$ cat src/rtl/sync_ptr_cdc.sv
// Multi-channel, multi-stage synchroniser for Gray-coded FIFO pointers entering the rclk domain.
// Each channel also yields a registered binary pointer, a modulo advance delta and an advance pulse.
module sync_ptr_cdc #(
   parameter int PTR_WIDTH   = 8,
   parameter int SYNC_STAGES = 2,
   parameter int CHANNELS    = 1
) (
   input  logic                            rclk,
   input  logic                            rrst,
   input  logic [CHANNELS*PTR_WIDTH-1:0]   w_ptr_gray,
   output logic [CHANNELS*PTR_WIDTH-1:0]   rq_wptr_gray,
   output logic [CHANNELS*PTR_WIDTH-1:0]   rq_wptr_bin,
   output logic [CHANNELS*PTR_WIDTH-1:0]   rq_wptr_delta,
   output logic [CHANNELS-1:0]             rq_wptr_adv
);

   if (SYNC_STAGES < 2 || SYNC_STAGES > 4) begin : g_bad_stages
      $error("sync_ptr_cdc: SYNC_STAGES must be in 2..4");
   end
   if (PTR_WIDTH < 2 || PTR_WIDTH > 32) begin : g_bad_width
      $error("sync_ptr_cdc: PTR_WIDTH must be in 2..32");
   end
   if (CHANNELS < 1 || CHANNELS > 8) begin : g_bad_channels
      $error("sync_ptr_cdc: CHANNELS must be in 1..8");
   end

   for (genvar c = 0; c < CHANNELS; c++) begin : g_ch
      logic [PTR_WIDTH-1:0] sync_q [SYNC_STAGES];
      logic [PTR_WIDTH-1:0] gray_s;
      logic [PTR_WIDTH-1:0] next_bin;
      logic [PTR_WIDTH-1:0] bin_q;
      logic [PTR_WIDTH-1:0] delta_q;
      logic                 adv_q;

      // Plain flop chain: nothing may sit between stages, or metastability settling time is lost.
      always_ff @(posedge rclk or posedge rrst) begin
         if (rrst) begin
            for (int k = 0; k < SYNC_STAGES; k++) begin
               sync_q[k] <= '0;
            end
         end else begin
            sync_q[0] <= w_ptr_gray[c*PTR_WIDTH +: PTR_WIDTH];
            for (int k = 1; k < SYNC_STAGES; k++) begin
               sync_q[k] <= sync_q[k-1];
            end
         end
      end

      assign gray_s = sync_q[SYNC_STAGES-1];

      // Binary bit i is the XOR of all Gray bits at or above i.
      always_comb begin
         next_bin = '0;
         for (int i = 0; i < PTR_WIDTH; i++) begin
            next_bin[i] = ^(gray_s >> i);
         end
      end

      // Unsigned subtraction drops the borrow, so wrap-around needs no special case.
      always_ff @(posedge rclk or posedge rrst) begin
         if (rrst) begin
            bin_q   <= '0;
            delta_q <= '0;
            adv_q   <= 1'b0;
         end else begin
            bin_q   <= next_bin;
            delta_q <= next_bin - bin_q;
            adv_q   <= (next_bin != bin_q);
         end
      end

      assign rq_wptr_gray[c*PTR_WIDTH +: PTR_WIDTH]  = gray_s;
      assign rq_wptr_bin[c*PTR_WIDTH +: PTR_WIDTH]   = bin_q;
      assign rq_wptr_delta[c*PTR_WIDTH +: PTR_WIDTH] = delta_q;
      assign rq_wptr_adv[c]                          = adv_q;
   end

endmodule

$ cat config.mk
export PLATFORM = asap7
export DESIGN_NAME = sync_ptr_cdc
export DESIGN_NICKNAME = d
export VERILOG_FILES = /design/src/rtl/sync_ptr_cdc.sv
export SDC_FILE = /design/constraint.sdc
export NUM_CORES = 1
export LEC_CHECK = 0
export ABC_AREA = 1
export BUFFER_PORTS_ARGS = -buffer_cell BUFx2_ASAP7_75t_R
export CAP_MARGIN = 20
export CORE_AREA = 1 1 11.6 6.6
export CORNER = TC
export CTS_CLUSTER_DIAMETER = 40
export DETAILED_ROUTE_END_ITERATION = 10
export DIE_AREA = 0 0 12.6 7.6
export PLACE_DENSITY = 0.75
export SLEW_MARGIN = 10
export SYNTH_ARGS = -nofsm -noshare
export SYNTH_HDL_FRONTEND = slang
export SYNTH_SLANG_ARGS = --single-unit
export TNS_END_PERCENT = 1
$ cat constraint.sdc
# times in ps, capacitances in fF
create_clock -name rclk -period 301 [get_ports rclk]
set_clock_uncertainty 5 [all_clocks]
set_input_delay 15.05 -clock rclk [delete_from_list [all_inputs] [get_ports rclk]]
set_output_delay 15.05 -clock rclk [all_outputs]
set_load 1 [all_outputs]
==> results.toml, run 1 <==
[global_routing]
grt_pass1_vias = 1806
overflow = 0
grt_pass1_wl_um = 809
groute.usage.overall_pct = 6.556
grt_max_degree = 19

[critical_path]
critPathSlowestCell = "DFFASRHQNx1"
crit_chain = "XOR2x2 -> XOR2x2 -> XOR2x2 -> FAx1 -> INVx1 -> NOR2x1 -> AO21x1 -> XNOR2x2"
worstSetupStartpointType = "flop"
worst-path-max-fanout = 5
crit_top_cell = "XOR2x2"
crit_family = "XOR/XNOR gates"
max_stage_delay_ps = 74
end_kind = "flop"
cp_num_buf_inv = 1
path_class = "reg -> reg"
cp.arrival_ps = 367
reg2reg_from = "rq_wptr_gray[6]"
crit_start = "rq_wptr_gray[6]"
required_ps = 332

[floorplanning]
rows = 20
die_y_um = 7.600
die_area_um2 = 95.76
io-pin-count = 35
core_um2 = 56.86
start_util_pct = 48.69
die_w_um = 12.60

[timing]
slew_viol_final = 0
finalCritPeriodShare_pct = 111.7
setup_ws_ps = -35.13
fmaxAchievable_ghz = 2.975
hold_violations = 0
max_slew_margin_pct = 53.96
fin_crit_ps = 336.1
rsz0062_at_grt = "yes"
worst_slew_pin_slew_ps = 147.3
finalSetupViolations = 7

[layout]
layout_commonest_cell = "BUFx2"
mostFrequentLayoutCells = "66 x BUFx2, 39 x INVx1, 37 x BUFx3"
diodes = 0
finalNetCount = 330
area_growth_pct = 40.08
fin_util_pct = 68.21
drive_above_1_share_pct = 46.71

[power_and_ir_drop]
leakagePower_nw = 25.87
vdd_drop_max_uv = 7417
power.density_nw_per_um2 = 12910

[clock_network]
cts_root_buffer = "BUFx2"
clock_latency_ps = 52
cts_max_level = 2
path_clk_slew_ps = 31
clk_path_buf_depth = 2
cts_sinks = 33
cts_tree = "done"
cts_made_buffers = 5

[route]
dr.pass1.iters = 2
drc = 0
viasPerCell = 5.150
first_iter_violations = 31
routedWlPerCell_um = 1.323
routed_wl_um = 475
ant_nets = 0
vias = 1849

[synth]
ys_types = 21
synth_compound_area_share_pct = 12.11
synth_comb_area_leader = "XOR/XNOR gates"
ys_seq_area_share_pct = 45.18
syn_area_um2 = 27.69
synthXorXnorAreaFrac_pct = 16.96
synth-simple-area-share_pct = 14.96
syn_area_per_cell_um2 = 0.1473
synth_cells = 188
synth-adder-area-share_pct = 1.211
ys_ff_latch = 33
yosys_warnings = 1

[placed_design]
place_ws_ps = -31.14
port_buffers = 34
hpwl_um = 372.5
gp_congestion = 0.5235

[min_path]
hold_path.class = "in -> reg"
hp-start = "w_ptr_gray[5]"

[run]
maxCapViolations = 0

[outcome]
violations = "setup timing"
status = "complete, but fails checks"
==> cells in the mapped netlist, drive strengths merged <==
master	count	area share (%)
AO21	1	0.32
INV	42	6.7
BUF	10	2.7
NAND2	18	6.5
TIEHI	1	0.16
OAI21	15	6.3
AOI21	13	5.5
FA	1	0.74
XNOR2	5	2.9
MAJ	1	0.47
DFFASRHQN	33	45
XOR2	24	14
OR4	1	0.37
OR3	2	0.63
NAND3	2	1.2
NOR2	18	5.7
NOR3	1	0.58
==> routing by layer <==
metal | vias up | global-route usage (%) | wire length, um | share of wire (%)
M2 | 982 | 14.76 | 194 | 41
M5 | 0 | 1.644 | 11 | 2.3
M1 | 769 | - | - | -
M7 | - | 0 | 0 | 0
M6 | 0 | 0 | 0 | 0
M4 | 22 | 3.027 | 43 | 9.1
M3 | 76 | 12.81 | 225 | 47
==> worst register-to-register path, delay by kind of cell (launching register included) <==
kind            cells  stage delay (ps)
buf+inv             1               22
xor+xnor            4              158
fa+ha+maj           1               23
simple gates        1               13
compound gates      1               25
flops               1               74
==> power by group <==
group	internal (mW)	switching (mW)
clock	0.0322	0.0441
sequential	0.148	0.0113
combinational	0.133	0.132
==> area by class of cell <==
| type | count | area, um2 |
|---|---|---|
| clock inverter | 1 | 0.07290 |
| sequential | 33 | 12.51 |
| timing repair buffer | 102 | 8.267 |
| fill | 303 | 18.08 |
| clock buffer | 6 | 0.5686 |
| tap | 40 | 1.166 |
| tie | 33 | 1.443 |
| inverter | 42 | 1.881 |
| multi-input combinational | 102 | 12.87 |
==> path summary, 6_finish.rpt <==
path / to / slack, ps / cells past startpoint
worst max-delay path: rq_wptr_delta[4] / -35 / 8
max in group asynchronous: rq_wptr_delta[1] / 191 / 4
worst max register to register: rq_wptr_delta[4] / -35 / 8
worst min-delay path: g_ch[0].sync_q[13] / 4 / 4
min in group asynchronous: g_ch[0].sync_q[15] / 5 / 3
worst min register to register: rq_wptr_gray[4] / 40 / 1
==> timing repair <==
item                                    in CTS  in global routing
endpoints found under the setup margin       7                  7
hold endpoints to repair                    25                  2
hold buffers                                25                  2
setup buffers                                2                  5
resized for setup                           10                  0
pin swaps                                    9                 15
==> kinds of logic (layout without fill, tap and decap cells) <==
group,Yosys count,after routing
buffers and inverters,52,151
xor gates and xnor gates,29,29
other,1,33
and+or+nand+nor,42,42
adders and majority gates,2,2
DFF,33,33
AOI/OAI and AO/OA,29,29
==> state kept, by name, summed over array words and instances (netlist names) <==
signal	flops
g_ch.sync_q	8
rq_wptr_adv	1
rq_wptr_bin	8
rq_wptr_delta	8
rq_wptr_gray	8
==> metrics by stage <==
stage	power [mW]	std cells	area [um2]	setup TNS [ps]	hold slack, ps
finish	0.5005	359	38.78	-183.9	4.469
global route	0.5196	359	38.78	-242.9	0.6118
CTS	0.4967	352	38.14	-192.6	2.274
detailed placement	0.4088	318	35.02	-179.2	15.53
global placement	0.4059	318	35.02	-157.8	15.44
floorplan	0.3347	220	29.09	-157.7	-0.3261
No activity file was read; power rests on OpenSTA's default activity.
==> run 2, diff against run 1 <==
Settings changed: CORE_AREA 1 1 11.6 6.6 to 1 1 11 6.3, DIE_AREA 0 0 12.6 7.6 to 0 0 12 7.3, PLACE_DENSITY 0.75 to 0.8.
Clock period 301 ps to 319 ps, I/O delays scaled along.
==> results.toml, run 2 (synthesized netlist as in run 1, its figures left out) <==
[layout]
finalNetCount = 326
fin_cells = 354
mostFrequentLayoutCells = "64 x BUFx2, 39 x INVx1, 36 x BUFx3"
drive_above_1_share_pct = 46.20
layout_commonest_cell = "BUFx2"
fin_area_um2 = 38.37
area_growth_pct = 38.60
diodes = 0

[timing]
worst_slew_pin_slew_ps = 147.9
max_slew_margin_pct = 53.78
finalSetupViolations = 7
fmaxAchievable_ghz = 2.983
slew_viol_final = 0
rsz0062_at_grt = "yes"
setup_ws_ps = -16.18
fin_crit_ps = 335.2
hold_violations = 0
finalCritPeriodShare_pct = 105.1
setup-tns-final_ps = -70.13

[critical_path]
required_ps = 350
path_class = "reg -> reg"
crit_start = "rq_wptr_gray[6]"
cp.arrival_ps = 366
reg2reg_from = "rq_wptr_gray[6]"
worstSetupStartpointType = "flop"
end_kind = "flop"
worst-path-max-fanout = 5

[clock_network]
cts_root_buffer = "BUFx2"
clk_path_buf_depth = 2
cts_max_level = 2
path_clk_slew_ps = 33
cts_made_buffers = 5
clock_latency_ps = 52
cts_tree = "done"
cts_sinks = 33

[power_and_ir_drop]
power.density_nw_per_um2 = 12270
total_power_mw = 0.4710
leakagePower_nw = 25.41
vdd_drop_max_uv = 6698

[route]
routedWlPerCell_um = 1.367
routed_wl_um = 484
dr.pass1.iters = 2
vias = 1876
viasPerCell = 5.299
ant_nets = 0
first_iter_violations = 20
drc = 0

[outcome]
violations = "setup timing"
status = "complete, but fails checks"

[floorplanning]
die_w_um = 12
die_y_um = 7.300
start_util_pct = 54.32
die_area_um2 = 87.60
io-pin-count = 35
rows = 19
core_um2 = 50.97

[placed_design]
port_buffers = 34
hpwl_um = 380.8
place_inst = 314
gp_congestion = 0.5375
dpl_cell_area_um2 = 34.73

[run]
maxCapViolations = 0

[min_path]
hold_path.class = "in -> reg"
hp-start = "w_ptr_gray[7]"

[global_routing]
grt_max_degree = 19
groute.usage.overall_pct = 7.320
overflow = 0
grt_pass1_wl_um = 813
grt_pass1_vias = 1823
-- run 2: cell count changes in the layout (fill, tap and decap cells not counted) --
cell	change
BUFx2	-2
INVx4	+1
BUFx4f	+1
NOR2x1	+1
BUFx3	-1
BUFx8	+1
NAND2x2	+1
NAND2x1	-1
NOR2x2	-1
BUFx10	-1
BUFx6f	-2
-- run 2: metal layers --
metal  GRT usage (%)  wire (um)
M2             15.40        190
M3             15.10        237
M4             3.724         45
M5             1.581         11
M6                 0          0
M7                 0          0
-- run 2: worst max-delay path: stages (launching register included) --
cell	delay (ps)
DFFASRHQNx1	76
XOR2x2	49
XOR2x2	34
XOR2x2	43
FAx1	23
INVx1	22
BUFx3	22
OAI21x1	9
XOR2x2	33
-- run 2: layout make-up --
cell class,instances,area [um2]
clock buffer,6,0.5395
sequential,33,12.51
fill,236,12.60
tie,33,1.443
tap,38,1.108
multi-input combinational,102,12.87
inverter,42,1.881
timing repair buffer,98,7.859
clock inverter,2,0.1604
-- run 2: power breakdown --
part	internal [mW]	total (mW)	switching [mW]
combinational	0.123	0.247	0.124
sequential	0.140	0.151	0.0119
clock	0.0292	0.0726	0.0434
-- run 2: worst paths after layout --
| check | end | slack [ps] | cells after the start |
|---|---|---|---|
| setup / recovery | rq_wptr_delta[6] | -16 | 8 |
| hold / removal | g_ch[0].sync_q[15] | 5 | 4 |
| max in group asynchronous | rq_wptr_adv | 208 | 4 |
| hold reg to reg | rq_wptr_gray[5] | 38 | 1 |
| setup reg to reg | rq_wptr_delta[6] | -16 | 8 |
| min in group asynchronous | g_ch[0].sync_q[13] | 6 | 3 |
-- run 2: timing repair --
action                                  4_1_cts  5_1_grt
resized for setup                            10        1
hold buffers                                 25        0
endpoints found under the hold margin        25        0
pin swaps                                    10        9
endpoints found under the setup margin        7        7
setup buffers                                 3        4
-- run 2: through the flow --
stage | setup WS [ps] | utilization [%] | hold slack (ps)
floorplan | -27.27 | - | 0.5739
global placement | -7.797 | 68.14 | 16.33
detailed placement | -11.56 | 68.14 | 16.42
CTS | -14.11 | 74.49 | 3.542
global route | -28.94 | 75.29 | 0.5066
finish | -16.18 | 75.29 | 5.126
==> run 3, diff against run 2 <==
Settings changed: CORE_AREA 1 1 11 6.3 to 1 1 10.8 6.2, DIE_AREA 0 0 12 7.3 to 0 0 11.8 7.2, PLACE_DENSITY 0.8 to 0.82.
Clock period 319 ps to 391 ps, I/O delays scaled along.
==> results.toml, run 3 (synthesized netlist as in run 1, its figures left out) <==
[outcome]
status = "completed"

[layout]
fillers = 240
finalNetCount = 289
fin_cells = 315
area_growth_pct = 24.86
mostFrequentLayoutCells = "64 x BUFx2, 40 x INVx1, 33 x DFFASRHQNx1, 33 x TIEHIx1, 21 x XOR2x2"
layout_commonest_cell = "BUFx2"
seq_area_um2 = 12.51
multiInputGateArea_um2 = 12.52
diodes = 0
drive_above_1_share_pct = 36.56

[timing]
max_slew_margin_pct = 44.52
finalSetupViolations = 0
setup-tns-final_ps = 0
rsz0062_at_grt = "no"
worst_slew_pin_slew_ps = 177.5
finalCritPeriodShare_pct = 95.02
hold_violations = 0
fmaxAchievable_ghz = 2.692
fin_crit_ps = 371.5
setup_ws_ps = 19.47
slew_viol_final = 0

[critical_path]
path_class = "reg -> reg"
cp.depth = 10
r2r_setup_slack_ps = 19
r2r_end = "rq_wptr_delta[4]"
end_kind = "flop"
crit_end = "rq_wptr_delta[4]"
reg2reg_from = "rq_wptr_gray[7]"
required_ps = 422
cp_num_buf_inv = 2
max_stage_delay_ps = 78
crit_chain = "XNOR2x2 -> XOR2x2 -> NOR2x1 -> OAI21x1 -> INVx1 -> FAx1 -> INVx1 -> NOR2x1 -> AO21x1 -> XNOR2x2"
reg2reg_depth = 10
worst-path-max-fanout = 6
cp.arrival_ps = 403
critPathSlowestCell = "DFFASRHQNx1"
worstSetupStartpointType = "flop"
crit_family = "XOR/XNOR gates"
crit_start = "rq_wptr_gray[7]"

[clock_network]
postCtsSetupBuffers = 0
clk_path_buf_depth = 2
cts_tree = "done"
cts_sinks = 33
cts_root_buffer = "BUFx2"
cts_max_level = 2
path_clk_slew_ps = 35
clock_latency_ps = 53
cts_made_buffers = 5

[placed_design]
hpwl_um = 367.4
place_ws_ps = 25.98
port_buffers = 34
gp_congestion = 0.5507
place_inst = 282

[route]
wl_m3_um = 244
vias = 1718
first_iter_violations = 37
drc = 0
m4_length_um = 45
routed_wl_um = 462
viasPerCell = 5.454
ant_nets = 0
wl_m2_um = 159
routedWlPerCell_um = 1.467
dr.pass1.iters = 3

[floorplanning]
core_um2 = 47.50
die_y_um = 7.200
die_area_um2 = 84.96
die_w_um = 11.80
start_util_pct = 58.29
io-pin-count = 35
rows = 18

[global_routing]
grt_pass1_vias = 1768
grt_max_degree = 22
overflow = 0
grt_pass1_wl_um = 792
groute.usage.overall_pct = 7.438

[run]
maxCapViolations = 0

[min_path]
hold_path.class = "in -> reg"

[power_and_ir_drop]
vdd_drop_max_uv = 3528
leakagePower_nw = 20.73
power.density_nw_per_um2 = 10110
==> run 3: worst min-delay path by stage <==
stage | cells past startpoint | startpoint | slack, ps | to
after detailed placement | 1 | w_ptr_gray[3] | 20 | g_ch[0].sync_q[11]
final | 4 | w_ptr_gray[0] | 6 | g_ch[0].sync_q[8]
after global routing | 4 | w_ptr_gray[6] | 3 | g_ch[0].sync_q[14]
after global placement | 1 | w_ptr_gray[5] | 20 | g_ch[0].sync_q[13]
after CTS | 4 | w_ptr_gray[0] | 6 | g_ch[0].sync_q[8]
after floorplan | 0 | w_ptr_gray[2] | 4 | g_ch[0].sync_q[10]
==> run 3: final cells by class <==
class | count | area share (%)
Sequential cell | 33 | 36.19
Clock inverter | 2 | 0.4639
Inverter | 42 | 5.399
Tie cell | 33 | 4.175
Tap cell | 36 | 3.037
Timing Repair Buffer | 61 | 12.95
Multi-Input combinational cell | 102 | 36.23
Clock buffer | 6 | 1.561
==> run 3: worst min-delay path, delay by kind of cell <==
kind / cells / cell delay, ps
buf+inv: 4 / 66
==> run 3: power breakdown <==
group | switching (mW) | internal (mW) | leakage (nW)
logic | 0.0911 | 0.0749 | 14.0
registers | 0.0102 | 0.114 | 5.98
clock network | 0.0357 | 0.0238 | 0.759
total | 0.137 | 0.212 | 20.7
==> run 3: metal layers <==
metal	vias to the layer above	global-route usage [%]	share of wire, %
M1	687	-	-
M2	933	14.60	34
M3	78	16.37	53
M4	20	3.289	9.7
M5	0	2.019	2.8
M6	0	0	0
M7	-	0	0
==> run 3: per-stage QoR <==
| stage | hold slack, ps | util, % | instance area (um2) | total power, mW |
|---|---|---|---|---|
| 3_5_place_dp | 20.02 | 67.46 | 32.05 | 0.2904 |
| 4_1_cts | 6.316 | 72.77 | 34.57 | 0.3516 |
| 3_3_place_gp | 19.90 | 67.46 | 32.05 | 0.2869 |
| 6_report | 6.254 | 72.77 | 34.57 | 0.3495 |
| 2_1_floorplan | 4.174 | - | 29.09 | 0.2577 |
| 5_1_grt | 3.009 | 72.77 | 34.57 | 0.3633 |
==> run 3: timing repair <==
item	in CTS	in global routing
endpoints found under the hold margin	20	0
resized for setup	0	0
hold buffers	25	0
